==> config.mk <==
export PLATFORM = ihp-sg13g2
export DESIGN_NAME = pkt_sche_drain
export DESIGN_NICKNAME = d
export VERILOG_FILES = /design/src/rtl/pkt_sche_drain.sv
export SDC_FILE = /design/constraint.sdc
export NUM_CORES = 1
export LEC_CHECK = 0
export BUFFER_PORTS_ARGS = -buffer_cell sg13g2_buf_2
export CAP_MARGIN = 20
export CORE_MARGIN = 18
export CORE_UTILIZATION = 53
export CTS_BUF_LIST = sg13g2_buf_4 sg13g2_buf_8
export CTS_CLUSTER_SIZE = 4
export DETAILED_ROUTE_END_ITERATION = 8
export PLACE_DENSITY = 0.84
export RECOVER_POWER = 100
export SLEW_MARGIN = 15
export SYNTH_ARGS = -nofsm -noshare
export SYNTH_HDL_FRONTEND = slang
export SYNTH_SLANG_ARGS = --single-unit
export TNS_END_PERCENT = 1
==> constraint.sdc <==
create_clock -name clk -period 2.55 [get_ports clk]
set_input_delay 0.255 -clock clk [delete_from_list [all_inputs] [get_ports clk]]
set_output_delay 0.255 -clock clk [all_outputs]
set_load 0.01 [all_outputs]
==> src/rtl/pkt_sche_drain.sv <==
// pkt_sche_drain: egress drain controller downstream of the packet scheduler.
// Pops show-ahead words from the scheduler, shapes the pop rate with a token
// bucket, buffers words in a small holding FIFO and presents them on a
// valid/ready transmit interface.
// Optional build macro: PKT_DRAIN_STATS_EN enables the stat_sent/stat_stall
// counters; without it both stat outputs are tied to zero.
module pkt_sche_drain #(
    parameter int DWIDTH   = 32,
    parameter int DEPTH    = 4,
    parameter int TOKEN_W  = 8,
    parameter int PERIOD_W = 16
) (
    input  logic                clk,
    input  logic                rst_n,
    input  logic                en,
    input  logic [PERIOD_W-1:0] cfg_period,
    input  logic [TOKEN_W-1:0]  cfg_burst,
    input  logic                sch_ready,
    input  logic                sch_out_valid,
    input  logic [DWIDTH-1:0]   sch_out_data,
    output logic                sch_out_deque_en,
    output logic                tx_valid,
    output logic [DWIDTH-1:0]   tx_data,
    input  logic                tx_ready,
    output logic                busy,
    output logic [31:0]         stat_sent,
    output logic [31:0]         stat_stall
);

    localparam int AW = $clog2(DEPTH);
    localparam int CW = AW + 1;

    typedef enum logic [1:0] {
        ST_WAIT_RDY = 2'd0,
        ST_RUN      = 2'd1,
        ST_DRAIN    = 2'd2,
        ST_HALT     = 2'd3
    } state_t;

    state_t              state_r;
    state_t              state_s;
    logic [CW-1:0]       count_r;
    logic [CW-1:0]       count_s;
    logic [CW-1:0]       count_after_s;
    logic [AW-1:0]       rd_ptr_r;
    logic [AW-1:0]       rd_ptr_s;
    logic [AW-1:0]       wr_ptr_r;
    logic [AW-1:0]       wr_ptr_s;
    logic [DWIDTH-1:0]   mem_r [DEPTH];
    logic [TOKEN_W-1:0]  tokens_r;
    logic [TOKEN_W-1:0]  tokens_s;
    logic [TOKEN_W:0]    tok_sum_s;
    logic [PERIOD_W-1:0] pcnt_r;
    logic [PERIOD_W-1:0] pcnt_s;
    logic                refill_s;
    logic                shaping_s;
    logic                run_room_r;
    logic                run_room_s;
    logic                tx_valid_r;
    logic [DWIDTH-1:0]   tx_data_r;
    logic [DWIDTH-1:0]   head_s;
    logic                busy_r;
    logic                busy_s;
    logic                pop_s;
    logic                retire_s;

    // The pop request combines the registered "running with room" flag with
    // the token check, so a pop can never be granted on an empty bucket and
    // it never looks at sch_out_valid.
    assign shaping_s        = (cfg_period != {PERIOD_W{1'b0}});
    assign sch_out_deque_en = run_room_r && (!shaping_s || (tokens_r != {TOKEN_W{1'b0}}));
    assign pop_s            = sch_out_valid && sch_out_deque_en;
    assign retire_s         = tx_valid_r && tx_ready;

    assign tx_valid = tx_valid_r;
    assign tx_data  = tx_data_r;
    assign busy     = busy_r;

    // Next-state logic of the drain control FSM.
    always_comb begin
        state_s = state_r;
        case (state_r)
            ST_WAIT_RDY: begin
                if (sch_ready && en) begin
                    state_s = ST_RUN;
                end else if (sch_ready) begin
                    state_s = ST_HALT;
                end else begin
                    state_s = ST_WAIT_RDY;
                end
            end
            ST_RUN: begin
                if (!en) begin
                    state_s = ST_DRAIN;
                end else begin
                    state_s = ST_RUN;
                end
            end
            ST_DRAIN: begin
                if (en) begin
                    state_s = ST_RUN;
                end else if (count_r == {CW{1'b0}}) begin
                    state_s = ST_HALT;
                end else begin
                    state_s = ST_DRAIN;
                end
            end
            ST_HALT: begin
                if (en) begin
                    state_s = ST_RUN;
                end else begin
                    state_s = ST_HALT;
                end
            end
            default: begin
                state_s = ST_WAIT_RDY;
            end
        endcase
    end

    // FIFO occupancy, pointers and the head word visible after this edge.
    always_comb begin
        case ({pop_s, retire_s})
            2'b10:   count_s = count_r + CW'(1'b1);
            2'b01:   count_s = count_r - CW'(1'b1);
            default: count_s = count_r;
        endcase
        if (retire_s) begin
            rd_ptr_s      = rd_ptr_r + AW'(1'b1);
            count_after_s = count_r - CW'(1'b1);
        end else begin
            rd_ptr_s      = rd_ptr_r;
            count_after_s = count_r;
        end
        if (pop_s) begin
            wr_ptr_s = wr_ptr_r + AW'(1'b1);
        end else begin
            wr_ptr_s = wr_ptr_r;
        end
        // When the FIFO would otherwise be empty the incoming word becomes
        // the head directly; an empty FIFO keeps the last presented word.
        if (count_after_s == {CW{1'b0}}) begin
            if (pop_s) begin
                head_s = sch_out_data;
            end else begin
                head_s = tx_data_r;
            end
        end else begin
            head_s = mem_r[rd_ptr_s];
        end
    end

    // Token bucket: refill on period wrap, spend one token per pop, clip at burst.
    always_comb begin
        pcnt_s    = pcnt_r;
        refill_s  = 1'b0;
        tok_sum_s = {1'b0, tokens_r};
        tokens_s  = tokens_r;
        if (shaping_s) begin
            if (pcnt_r >= (cfg_period - PERIOD_W'(1'b1))) begin
                pcnt_s   = {PERIOD_W{1'b0}};
                refill_s = 1'b1;
            end else begin
                pcnt_s   = pcnt_r + PERIOD_W'(1'b1);
                refill_s = 1'b0;
            end
            tok_sum_s = {1'b0, tokens_r} - {{TOKEN_W{1'b0}}, pop_s} + {{TOKEN_W{1'b0}}, refill_s};
            if (tok_sum_s > {1'b0, cfg_burst}) begin
                tokens_s = cfg_burst;
            end else begin
                tokens_s = tok_sum_s[TOKEN_W-1:0];
            end
        end else begin
            tokens_s = tokens_r;
        end
    end

    // Values of the registered outputs as seen after this edge.
    always_comb begin
        run_room_s = (state_s == ST_RUN) && (count_s < CW'(DEPTH));
        busy_s     = (state_s == ST_RUN) || (state_s == ST_DRAIN);
    end

    // Control, bucket and output registers; reset discards buffered words.
    always_ff @(posedge clk or negedge rst_n) begin
        if (!rst_n) begin
            state_r    <= ST_WAIT_RDY;
            count_r    <= {CW{1'b0}};
            rd_ptr_r   <= {AW{1'b0}};
            wr_ptr_r   <= {AW{1'b0}};
            tokens_r   <= {TOKEN_W{1'b0}};
            pcnt_r     <= {PERIOD_W{1'b0}};
            run_room_r <= 1'b0;
            tx_valid_r <= 1'b0;
            tx_data_r  <= {DWIDTH{1'b0}};
            busy_r     <= 1'b0;
        end else begin
            state_r    <= state_s;
            count_r    <= count_s;
            rd_ptr_r   <= rd_ptr_s;
            wr_ptr_r   <= wr_ptr_s;
            tokens_r   <= tokens_s;
            pcnt_r     <= pcnt_s;
            run_room_r <= run_room_s;
            tx_valid_r <= (count_s != {CW{1'b0}});
            tx_data_r  <= head_s;
            busy_r     <= busy_s;
        end
    end

    // Holding FIFO storage; contents are don't-care while not counted.
    always_ff @(posedge clk) begin
        if (pop_s) begin
            mem_r[wr_ptr_r] <= sch_out_data;
        end
    end

`ifdef PKT_DRAIN_STATS_EN
    logic [31:0] stat_sent_r;
    logic [31:0] stat_stall_r;

    // Transmitted-word and backpressure-cycle counters, wrapping at 2^32.
    always_ff @(posedge clk or negedge rst_n) begin
        if (!rst_n) begin
            stat_sent_r  <= 32'd0;
            stat_stall_r <= 32'd0;
        end else begin
            if (retire_s) begin
                stat_sent_r <= stat_sent_r + 32'd1;
            end
            if (tx_valid_r && !tx_ready) begin
                stat_stall_r <= stat_stall_r + 32'd1;
            end
        end
    end

    assign stat_sent  = stat_sent_r;
    assign stat_stall = stat_stall_r;
`else
    assign stat_sent  = 32'd0;
    assign stat_stall = 32'd0;
`endif

endmodule

# After elaboration in Yosys (flattened, before gate mapping)
# Memories as Yosys holds them, arrays and structs flattened.
# Cells that the tools add are included.
[totals] in_bits=62 memories=1 wordCells=62 ramBits=128 ff_bits=68
[memory_table] memory="mem_r" depth=4 word_bits=32 read_ports=1 rd_clocked_by_memory_dff=0 write_ports=1 line_no="49" text="logic [DWIDTH-1:0] mem_r [DEPTH];"
[classes] n_mux=18 magnitude_cmp=3 reduce_logical=14 eq_ne=8 add_sub_neg=8
[op_table] operator="32-bit two-way mux" count=2
[op_table] operator="16-bit by 1-bit adder with 16-bit output (second input constant)" count=1
[op_table] operator="16-bit >= comparator" count=1
[op_table] operator="16-bit two-way mux" count=1
[op_table] operator="16-bit nonzero test" count=1
[op_table] operator="16-bit by 1-bit subtractor with 16-bit output (second input constant)" count=1
[op_table] operator="2-bit two-way mux" count=6
[op_table] operator="9-bit by 1-bit adder with 9-bit output" count=1
[op_table] operator="9-bit by 8-bit > comparator with 1-bit output" count=1
[op_table] operator="8-bit by 1-bit subtractor with 9-bit output" count=1
[op_table] operator="2-bit == test (second input constant)" count=4
[op_table] operator="8-bit two-way mux" count=1
[op_table] operator="2-bit one-hot mux with 4 select lines" count=1
[op_table] operator="8-bit nonzero test" count=1
[op_table] operator="2-bit by 1-bit == test with 1-bit output (second input constant)" count=3
[op_table] operator="3-bit logical NOT" count=2
[op_table] operator="3-bit one-hot mux with 2 select lines" count=1
[op_table] operator="1-bit logical AND" count=5
[op_table] operator="1-bit two-way mux" count=5
[op_table] operator="2-bit by 1-bit adder with 2-bit output (second input constant)" count=2
[op_table] operator="3-bit by 1-bit adder with 3-bit output (second input constant)" count=1
[op_table] operator="3-bit < comparator (second input constant)" count=1
[op_table] operator="3-bit two-way mux" count=1
[op_table] operator="3-bit nonzero test" count=1
[op_table] operator="other kinds (5)" count=6

# Longest topological paths before layout
# Gate-level depths: netlist (run 1).
[depth] ltp_word=9 ltp_mapped=19

# Worst setup path before layout (run 1)
# No wires, ideal clock.
[synth_path] kind="input to register" startpoint="input cfg_period[4]" endpoint="register tokens_r[0]" path_stages=18 arrival_time_ns=2.619 path_slack_ns=-0.192 setup_time_ns=0.124 n_path_buf=4 cell_sequence="buf_4 > nor4_2 > nand2_1 > nor3_1 > mux2_1 > or4_1 > or4_1 > buf_8 > a21oi_2 > a221oi_1 > buf_2 > and3_2 > o21ai_1 > nand2_1 > nor4_2 > buf_8 > nor4_2 > or4_1"
[synth_between] elab_chain_len=9 elab_cells_between_ends=13
[synth_lines] item="start, declared" line_no="16" text="input logic [PERIOD_W-1:0] cfg_period,"
[synth_lines] item="parallel branches: the longest is 9 deep, another holds 16-bit by 1-bit subtractor with 16-bit output"
[synth_lines] item="end signal, assigned" line_no="191" text="tokens_r <= {TOKEN_W{1'b0}};"
[synth_lines] item="end signal, assigned" line_no="202" text="tokens_r <= tokens_s;"
[synth_lines] item="end, declared" line_no="50" text="logic [TOKEN_W-1:0] tokens_r;"
# Several ways; the timed one is not identified. The select of a mux whose other input is x is not followed.
# A chain may end at the register's enable or synchronous reset.

# Worst setup path after layout (run 1)
[layout_path] startpoint="input cfg_period[3]" endpoint="register tokens_r[0]"
# Same word-level chain as after synthesis.

==> results.toml, run 1 <==
[outcome]
run_status = "finished, violations left"
violations_in_the_final_reports = "fanout limit, setup timing"

[placed_design]
dp.cells = 1276
detailedPlacementHpwl_mm = 28.4
place_congestion = 0.521
place_worst_setup_slack_ns = -0.365
place.port_buffers = 96

[setup_path]
timing.critical_path.required_ns = 2.73
cp_max_fo = 8
crit_arrival_ns = 2.77
critPathLaunchType = "input port"
setup.worst_path.end_class = "flop"
critPathKind = "input port to flop"

[timing]
worst-slew-pin-transition_ns = 0.427
grt_setup_unrepaired = "yes"
finClkSkew_ns = 0.00866
max_fanout_violation_count = 1
slew_limit_headroom = 0.830
final_ws_setup_ns = -0.0352
max_clock_freq_ghz = 0.387
slew_violations = 0
min_period_over_period = 1.01
finalHoldViolations = 0
period_needed_ns = 2.59
setup_viol = 3

[die]
die_x_um = 228
placement_rows = 50
number_of_placed_i_o_pins = 161
dieArea_um2 = 52000
core_um2 = 36200
fp.dieH_um = 228
tap_cells = 0
initial_utilization = 0.540

[cells_and_area]
fin_cells = 1356
most_common_cell_after_layout_fill_and_taps_aside = "sg13g2_mux2_1"
number_of_nets_in_the_finished_design = 1416
utilization = 0.649
antenna_cells = 0
synthToLayoutAreaGrowth_pct = 20.3
final_cell_mix = "200 x sg13g2_mux2_1, 196 x sg13g2_dfrbpq_1, 171 x sg13g2_buf_1"
post_route_cells_drive_above_1_share = 0.133

[synth]
synth_top_area_frac = 0.492
ys.warnings.count = 1
synth_top_cell_by_area = "sg13g2_dfrbpq_1"
ys_seq_elements = 196
synth.yosys.seq_area_share = 0.492
postSynthCellCount = 982
netlist-cell-type-count = 37
leading_register_cell_type_out_of_synthesis = "sg13g2_dfrbpq_1"
synthTopCellsByArea = "sg13g2_dfrbpq_1 49%, sg13g2_mux2_1 19%, sg13g2_mux4_1 6.2%"
syn-cell-area_um2 = 19500
syn-mean-instance-area_um2 = 19.9

[route]
drt_pass1_iterations = 5
drc_errors = 0
drtAntennaViolNets = 0
post_drt_via_cell_ratio = 5.89
routed_wire_length_per_instance_um = 27.4
finalWirelength_mm = 37.1
routed-via-count = 7991
drt_iter0_drc = 431

[pwr]
p_switching_uw = 3060
power_frac_comb = 0.314
sequential_fraction_of_design_power = 0.514
total_leakage_power_uw = 0.953
total_power_uw = 13100
cell_internal_power_uw = 10000
power.density_nw_per_um2 = 558
netSwitchingFraction = 0.234
power.share.clock = 0.172
ir_drop_mv = 9.22

[cts]
cts_num_sinks = 196
worst_skew_pair.late_latency_ns = 0.30
clkSlewWorstSetupHoldPaths_ns = 0.03
cts_root_buffer = "sg13g2_buf_8"
htree_levels = 5
tritoncts = "done"
cts.hold.buffers_added = 0
clockBufferDepth = 3
cts_buffers = 49

[global_routing]
track_usage = 0.0923
grt_pass1_vias = 8354
antenna_found_initial = 0
grt_start_max_net_pins = 17
globalRouteOverflowTotal = 0
first_pass_grt_wire_length_mm = 56.9

[worst_hold_path]
path_type_of_the_worst_min_delay_path = "input port to flop"

[job]
timing.max_cap.violations = 0
-- logic make-up (layout without fill, tap and decap cells) --
kind of cell | Yosys count | after routing | share of synthesized area
DFF | 196 | 196 | 0.492
muxes | 232 | 232 | 0.248
other | 2 | 192 | 0.000743
and+or+nand+nor | 229 | 229 | 0.111
AOI/OAI and AO/OA | 123 | 123 | 0.0642
xor gates and xnor gates | 24 | 24 | 0.0178
buffers and inverters | 176 | 360 | 0.0670
-- worst max-delay path, cell delays in order --
cell and delay, ns:
sg13g2_buf_16 0.06, sg13g2_nor4_2 0.17, sg13g2_buf_2 0.15, sg13g2_nand2_2 0.07, sg13g2_nor3_2 0.11, sg13g2_mux2_1 0.18, sg13g2_or4_1 0.21, sg13g2_buf_1 0.08
sg13g2_nor4_2 0.08, sg13g2_buf_2 0.13, sg13g2_o21ai_1 0.10, sg13g2_o21ai_1 0.16, sg13g2_buf_1 0.12, sg13g2_xnor2_1 0.10, sg13g2_o21ai_1 0.12, sg13g2_nand2_2 0.09
sg13g2_nor4_2 0.21, sg13g2_buf_8 0.14, sg13g2_nor3_2 0.03, sg13g2_or4_1 0.19
-- repair_timing --
action                     4_1_cts  5_1_grt
setup buffers                    8       19
setup endpoints to repair        5        7
resized for setup                1       27
pin swaps                        6       33
-- power groups by stage --
stage | registers (uW) | logic [uW] | clock network [uW]
2_1_floorplan | 6570 | 3150 | 0
3_3_place_gp | 6720 | 3920 | 0
3_5_place_dp | 6780 | 4030 | 0
4_1_cts | 6750 | 4080 | 2280
5_1_grt | 6850 | 4420 | 2400
6_report | 6740 | 4120 | 2250
-- worst paths after layout --
check / from / to / slack (ns) / depth (start not counted)
worst max-delay path: cfg_period[3] / tokens_r[0] / -0.04 / 20
worst min-delay path: en / state_r[1] / 0.13 / 2
worst max register to register: pcnt_r[10] / tokens_r[0] / 0.07 / 17
worst min register to register: mem_r[3][5] / mem_r[3][5] / 0.31 / 1
max in group asynchronous: rst_n / tx_data[0] / 1.42 / 4
min in group asynchronous: rst_n / tx_data[25] / 0.33 / 1
-- per-layer routing --
metal   up-vias  global-route usage  routed length [um]
Metal5        -                   0                  27
Metal3      207               0.139               15200
Metal1     4191                   -                   -
Metal2     3591               0.241               20800
Metal4        2                   0                1180
-- cells in the mapped netlist (8+ instances only) --
cell type,number
sg13g2_a221oi_1,15
sg13g2_inv_1,33
sg13g2_nor2_1,30
sg13g2_a22oi_1,11
sg13g2_nand3_1,25
sg13g2_a21oi_1,24
sg13g2_mux4_1,32
sg13g2_and2_1,17
sg13g2_nor4_1,9
sg13g2_mux2_1,200
sg13g2_o21ai_1,64
sg13g2_nand2_1,54
sg13g2_xnor2_1,16
sg13g2_nor2b_1,12
sg13g2_nand4_1,18
sg13g2_nor3_1,18
sg13g2_xor2_1,8
sg13g2_buf_1,130
sg13g2_dfrbpq_1,196
sg13g2_nand2b_1,12
-- sequential cells by signal (all words and copies together), names as in the netlist --
signal      flops
run_room_r      1
tx_valid        1
rd_ptr_r        2
tokens_r        8
busy            1
wr_ptr_r        2
state_r         2
count_r         3
pcnt_r         16
tx_data        32
mem_r         128
-- metrics by stage --
step / hold WS, ns / TNS, ns / instance area (um^2)
after floorplan: 0.281 / -0.0561 / 21000
after global placement: 0.302 / -1.61 / 22000
after detailed placement: 0.308 / -2.27 / 22000
after CTS: 0.117 / 0 / 23200
after global routing: 0.114 / -1.06 / 23500
final: 0.130 / -0.0586 / 23500
-- final cells by class --
type | count | area, um^2
Clock inverter | 4 | 21.8
Inverter | 33 | 180
Fill cell | 1712 | 12700
Clock buffer | 49 | 1160
Tie cell | 192 | 1390
Multi-Input combinational cell | 608 | 8710
Sequential cell | 196 | 9600
Timing Repair Buffer | 274 | 2440
Note: power is estimated with default switching activity, not from simulation.
==> run 2: changes to the inputs <==
--- a/config.mk
+++ b/config.mk
@@ -14,6 +14,7 @@
 export DETAILED_ROUTE_END_ITERATION = 8
 export PLACE_DENSITY = 0.84
 export RECOVER_POWER = 100
+export SKIP_LAST_GASP = 1
 export SLEW_MARGIN = 15
 export SYNTH_ARGS = -nofsm -noshare
 export SYNTH_HDL_FRONTEND = slang
==> results.toml, run 2 (same netlist as run 1, synthesis figures left out) <==
[outcome]
run_status = "finished, violations left"
violations_in_the_final_reports = "fanout limit, setup timing"

[die]
fp.dieH_um = 228
initial_utilization = 0.540
number_of_placed_i_o_pins = 161
tap_cells = 0
die_x_um = 228
core_um2 = 36200
placement_rows = 50
dieArea_um2 = 52000

[cells_and_area]
post_route_cells_drive_above_1_share = 0.120
antenna_cells = 0
top_register = "mem_r"
seqCellArea_um2 = 9600
fin_cells = 1356
largest_register_ff_count = 128
n_fill_cell = 1731
synthToLayoutAreaGrowth_pct = 19.3
area_occupied_by_multi_input_gates_um2 = 8680
number_of_nets_in_the_finished_design = 1416
final_cell_mix = "200 x sg13g2_mux2_1, 196 x sg13g2_dfrbpq_1, 184 x sg13g2_buf_1"
finish.instance_area_um2 = 23300
most_common_cell_after_layout_fill_and_taps_aside = "sg13g2_mux2_1"

[worst_hold_path]
path_type_of_the_worst_min_delay_path = "input port to flop"
hold_path.startpoint = "en"
whs_endpoint = "state_r[1]"
hold_path_depth = 2

[placed_design]
place_worst_setup_slack_ns = -0.365
place_congestion = 0.521
place.port_buffers = 96
dp.cells = 1276
postPlaceCellArea_um2 = 22000
detailedPlacementHpwl_mm = 28.4

[setup_path]
reg2regPathDepth = 17
setup.worst_path.end_class = "flop"
r2r_slack_ns = 0.06
cell_with_the_biggest_individual_delay_on_the_critical_path = "sg13g2_or4_1"
timing.rr.end = "tokens_r[0]"
worst_r2r_startpoint = "pcnt_r[10]"
crit_chain = "buf_2 > nor4_2 > buf_2 > nand2_2 > nor3_2 > mux2_1 > or4_1 > buf_1 > nor4_2 > buf_2 > o21ai_1 > o21ai_1 > buf_1 > xnor2_1 > o21ai_1 > nand2_2 > nor4_2 > buf_8 > nor3_2 > or4_1"
slowest_delay_ns = 0.21
timing.critical_path.required_ns = 2.73
crit_cells = 20
cp_max_fo = 8
crit_arrival_ns = 2.77
critical_path.top_delay_family = "simple AND/OR/NAND/NOR gates"
critical_path_buf_inv_count = 6
critPathKind = "input port to flop"
critPathLaunchType = "input port"

[timing]
final_ws_setup_ns = -0.0387
slew_limit_headroom = 0.831
grt_setup_unrepaired = "yes"
max_clock_freq_ghz = 0.386
max_fanout_violation_count = 1
setup_viol = 4
worst-slew-pin-transition_ns = 0.425
slew_violations = 0
min_period_over_period = 1.02
finalHoldViolations = 0
period_needed_ns = 2.59
finClkSkew_ns = 0.00725

[global_routing]
grt_pass1_vias = 8354
globalRouteOverflowTotal = 0
first_pass_grt_wire_length_mm = 56.9
grt_start_max_net_pins = 17
antenna_found_initial = 0
track_usage = 0.0923

[pwr]
power_frac_comb = 0.312
power.share.clock = 0.172
netSwitchingFraction = 0.233
cell_internal_power_uw = 10000
p_switching_uw = 3050
sequential_fraction_of_design_power = 0.515
total_leakage_power_uw = 0.960
ir_drop_mv = 9.40
power.density_nw_per_um2 = 561

[route]
drc_errors = 0
routed_wire_length_per_instance_um = 27.2
drtAntennaViolNets = 0
finalWirelength_mm = 36.9
post_drt_via_cell_ratio = 5.90
drt_pass1_iterations = 5
routed-via-count = 8004
drt_iter0_drc = 440

[cts]
cts_buffers = 49
clkSlewWorstSetupHoldPaths_ns = 0.03
htree_levels = 5
cts_root_buffer = "sg13g2_buf_8"
tritoncts = "done"
worst_skew_pair.late_latency_ns = 0.30
cts.hold.buffers_added = 0
clockBufferDepth = 3
cts_num_sinks = 196

[job]
timing.max_cap.violations = 0
-- run 2: changes by cell type in the layout (fill, tap and decap cells not counted) --
cell	change
sg13g2_nor4_1	+2
sg13g2_buf_8	-6
sg13g2_a21oi_1	+1
sg13g2_nor3_1	+1
sg13g2_nor3_2	-1
sg13g2_nor4_2	-2
sg13g2_buf_2	-1
sg13g2_buf_1	+13
sg13g2_buf_16	-1
sg13g2_a21oi_2	-1
sg13g2_buf_4	-5
-- run 2: layout make-up --
class / instances / area share
clock inverter: 4 / 0.000935
multi-input combinational: 608 / 0.373
inverter: 33 / 0.00771
tie: 192 / 0.0598
clock buffer: 49 / 0.0496
sequential: 196 / 0.412
timing repair buffer: 274 / 0.0973
-- run 2: power by group through the flow --
stage	Combinational, uW	Sequential, uW	Clock, uW
final	4080	6740	2250
after global routing	4390	6850	2400
after CTS	4080	6750	2280
after detailed placement	4030	6780	0
after global placement	3920	6720	0
after floorplan	3150	6570	0
-- run 2: worst max-delay path by stage --
stage / from / end / slack [ns]
final: cfg_period[3] / tokens_r[0] / -0.04
after CTS: cfg_period[7] / tokens_r[0] / 0.002
after global routing: cfg_period[3] / tokens_r[6] / -0.15
after detailed placement: cfg_period[7] / tokens_r[0] / -0.37
after global placement: cfg_period[7] / tokens_r[0] / -0.26
after floorplan: cfg_period[4] / tokens_r[0] / -0.04
-- run 2: repair_timing --
item,CTS,global route
pin swaps,6,28
setup buffers,8,19
gates resized for setup,1,16
endpoints found under the setup margin,5,7
-- run 2: layer usage --
metal,share of wire,GRT usage,wire length (um),up-vias
Metal5,0.000054,0,2,-
Metal4,0.028,0,1050,2
Metal3,0.41,0.139,15200,209
Metal1,-,-,-,4194
Metal2,0.56,0.241,20600,3599
-- run 2: per-stage QoR --
step / TNS (ns) / hold WS, ns / total power [uW] / util
2_1_floorplan: -0.0561 / 0.281 / 9720 / -
3_3_place_gp: -1.61 / 0.302 / 10600 / 0.607
3_5_place_dp: -2.27 / 0.308 / 10800 / 0.607
4_1_cts: 0 / 0.117 / 13100 / 0.642
5_1_grt: -0.964 / 0.114 / 13600 / 0.644
6_report: -0.0606 / 0.130 / 13100 / 0.644
==> run 3: changes to the inputs <==
--- a/config.mk
+++ b/config.mk
@@ -6,13 +6,12 @@
 export NUM_CORES = 1
 export LEC_CHECK = 0
 export BUFFER_PORTS_ARGS = -buffer_cell sg13g2_buf_2
-export CAP_MARGIN = 20
 export CORE_MARGIN = 18
 export CORE_UTILIZATION = 53
 export CTS_BUF_LIST = sg13g2_buf_4 sg13g2_buf_8
 export CTS_CLUSTER_SIZE = 4
 export DETAILED_ROUTE_END_ITERATION = 8
-export PLACE_DENSITY = 0.84
+export PLACE_DENSITY = 0.79
 export RECOVER_POWER = 100
 export SKIP_LAST_GASP = 1
 export SLEW_MARGIN = 15
==> results.toml, run 3 (same netlist as run 1, synthesis figures left out) <==
[route]
post_drt_via_cell_ratio = 5.93
drtAntennaViolNets = 0
routed_wire_length_per_instance_um = 27.1
wire_length_the_detailed_router_placed_on_metal2_mm = 20.5
routed-via-count = 8087
wl_metal4_mm = 1.10
drt_pass1_iterations = 4
drc_errors = 0
metal3_wirelength_mm = 15.4
drt_iter0_drc = 388
finalWirelength_mm = 37.0

[timing]
min_period_over_period = 1.04
max_fanout_violation_count = 1
grt_setup_unrepaired = "yes"
max_clock_freq_ghz = 0.378
worst-slew-pin-transition_ns = 0.434
period_needed_ns = 2.65
finClkSkew_ns = 0.00865
finalHoldViolations = 0
final_ws_setup_ns = -0.0963
slew_limit_headroom = 0.827
slew_violations = 0
setup_tns_ns = -0.266
setup_viol = 6

[cells_and_area]
finish.instance_area_um2 = 23400
n_fill_cell = 1736
fin_cells = 1364
synthToLayoutAreaGrowth_pct = 19.9
post_route_cells_drive_above_1_share = 0.122
final_cell_mix = "199 x sg13g2_mux2_1, 196 x sg13g2_dfrbpq_1, 187 x sg13g2_buf_1"
top_register = "mem_r"
utilization = 0.647
seqCellArea_um2 = 9600
area_occupied_by_multi_input_gates_um2 = 8660
most_common_cell_after_layout_fill_and_taps_aside = "sg13g2_mux2_1"
number_of_nets_in_the_finished_design = 1424
antenna_cells = 0
largest_register_ff_count = 128

[placed_design]
dp.cells = 1296
place_congestion = 0.498
postPlaceCellArea_um2 = 22100
place.port_buffers = 96
detailedPlacementHpwl_mm = 28.3
place_worst_setup_slack_ns = -0.420

[global_routing]
globalRouteOverflowTotal = 0
track_usage = 0.0929
antenna_found_initial = 0
first_pass_grt_wire_length_mm = 56.9
grt_start_max_net_pins = 17
grt_pass1_vias = 8334

[die]
placement_rows = 50
core_um2 = 36200
number_of_placed_i_o_pins = 161
dieArea_um2 = 52000
initial_utilization = 0.540
tap_cells = 0
die_x_um = 228
fp.dieH_um = 228

[job]
timing.max_cap.violations = 0

[cts]
worst_skew_pair.late_latency_ns = 0.31
htree_levels = 5
clkSlewWorstSetupHoldPaths_ns = 0.03
cts.hold.buffers_added = 0
cts_buffers = 49
cts_num_sinks = 196
cts_root_buffer = "sg13g2_buf_8"
tritoncts = "done"
clockBufferDepth = 3

[worst_hold_path]
path_type_of_the_worst_min_delay_path = "input port to flop"
hold_path.startpoint = "en"

[setup_path]
setup.worst_path.end_class = "flop"
worst_r2r_startpoint = "pcnt_r[3]"
crit_arrival_ns = 2.83
critPathKind = "input port to flop"
critPathLaunchType = "input port"
critPathLaunch = "cfg_period[1]"
cp_max_fo = 7
timing.critical_path.required_ns = 2.74

[pwr]
power.density_nw_per_um2 = 558
ir_drop_mv = 7.11
total_leakage_power_uw = 0.952

[outcome]
run_status = "finished, violations left"
violations_in_the_final_reports = "fanout limit, setup timing"
-- run 3: per-stage QoR --
step,total power [uW],hold WS (ns)
final,13100,0.116
after detailed placement,10800,0.310
after CTS,13200,0.0992
after global routing,13600,0.0927
after floorplan,9720,0.281
after global placement,10700,0.305
-- run 3: layout make-up --
cell class	count	share of cell area
clock buffer	49	0.0493
clock inverter	4	0.000929
inverter	33	0.00767
multi-input combinational	608	0.370
sequential	196	0.410
tie	192	0.0595
timing repair buffer	282	0.103
-- run 3: per-layer routing --
metal | GRT usage | vias to the layer above | share of wire
Metal1 | - | 4203 | -
Metal2 | 0.242 | 3675 | 0.55
Metal3 | 0.140 | 205 | 0.42
Metal4 | 0.000759 | 4 | 0.030
Metal5 | 0 | - | 0.00019
-- run 3: timing repair --
item	in CTS	in global routing
pin swaps	5	16
resized for setup	4	8
endpoints found under the setup margin	7	7
setup buffers	9	6
-- run 3: final timing paths --
kind	endpoint	cells after the start	slack [ns]
max	tokens_r[0]	19	-0.1
min	state_r[1]	2	0.12
max reg2reg	tokens_r[0]	16	-0.04
min reg2reg	mem_r[1][12]	1	0.31
max in group asynchronous	tx_data[8]	3	1.56
min in group asynchronous	busy	1	0.33
-- run 3: critical path, cell delays in order --
cell,delay (ns)
sg13g2_buf_16,0.06
sg13g2_nor4_2,0.18
sg13g2_buf_2,0.13
sg13g2_buf_1,0.11
sg13g2_nand3_1,0.10
sg13g2_a221oi_1,0.21
sg13g2_nand4_1,0.18
sg13g2_nor2_2,0.09
sg13g2_or4_1,0.14
sg13g2_buf_2,0.11
sg13g2_buf_1,0.09
sg13g2_nand2_2,0.09
sg13g2_xnor2_1,0.14
sg13g2_o21ai_1,0.11
sg13g2_a22oi_1,0.13
sg13g2_a221oi_1,0.18
sg13g2_or4_1,0.24
sg13g2_a21oi_1,0.10
sg13g2_or4_1,0.20
-- run 3: power by group --
part | total (uW) | internal (uW) | switching (uW)
sequential | 6710 | 6170 | 533
clock | 2270 | 1410 | 854
combinational | 4110 | 2440 | 1670
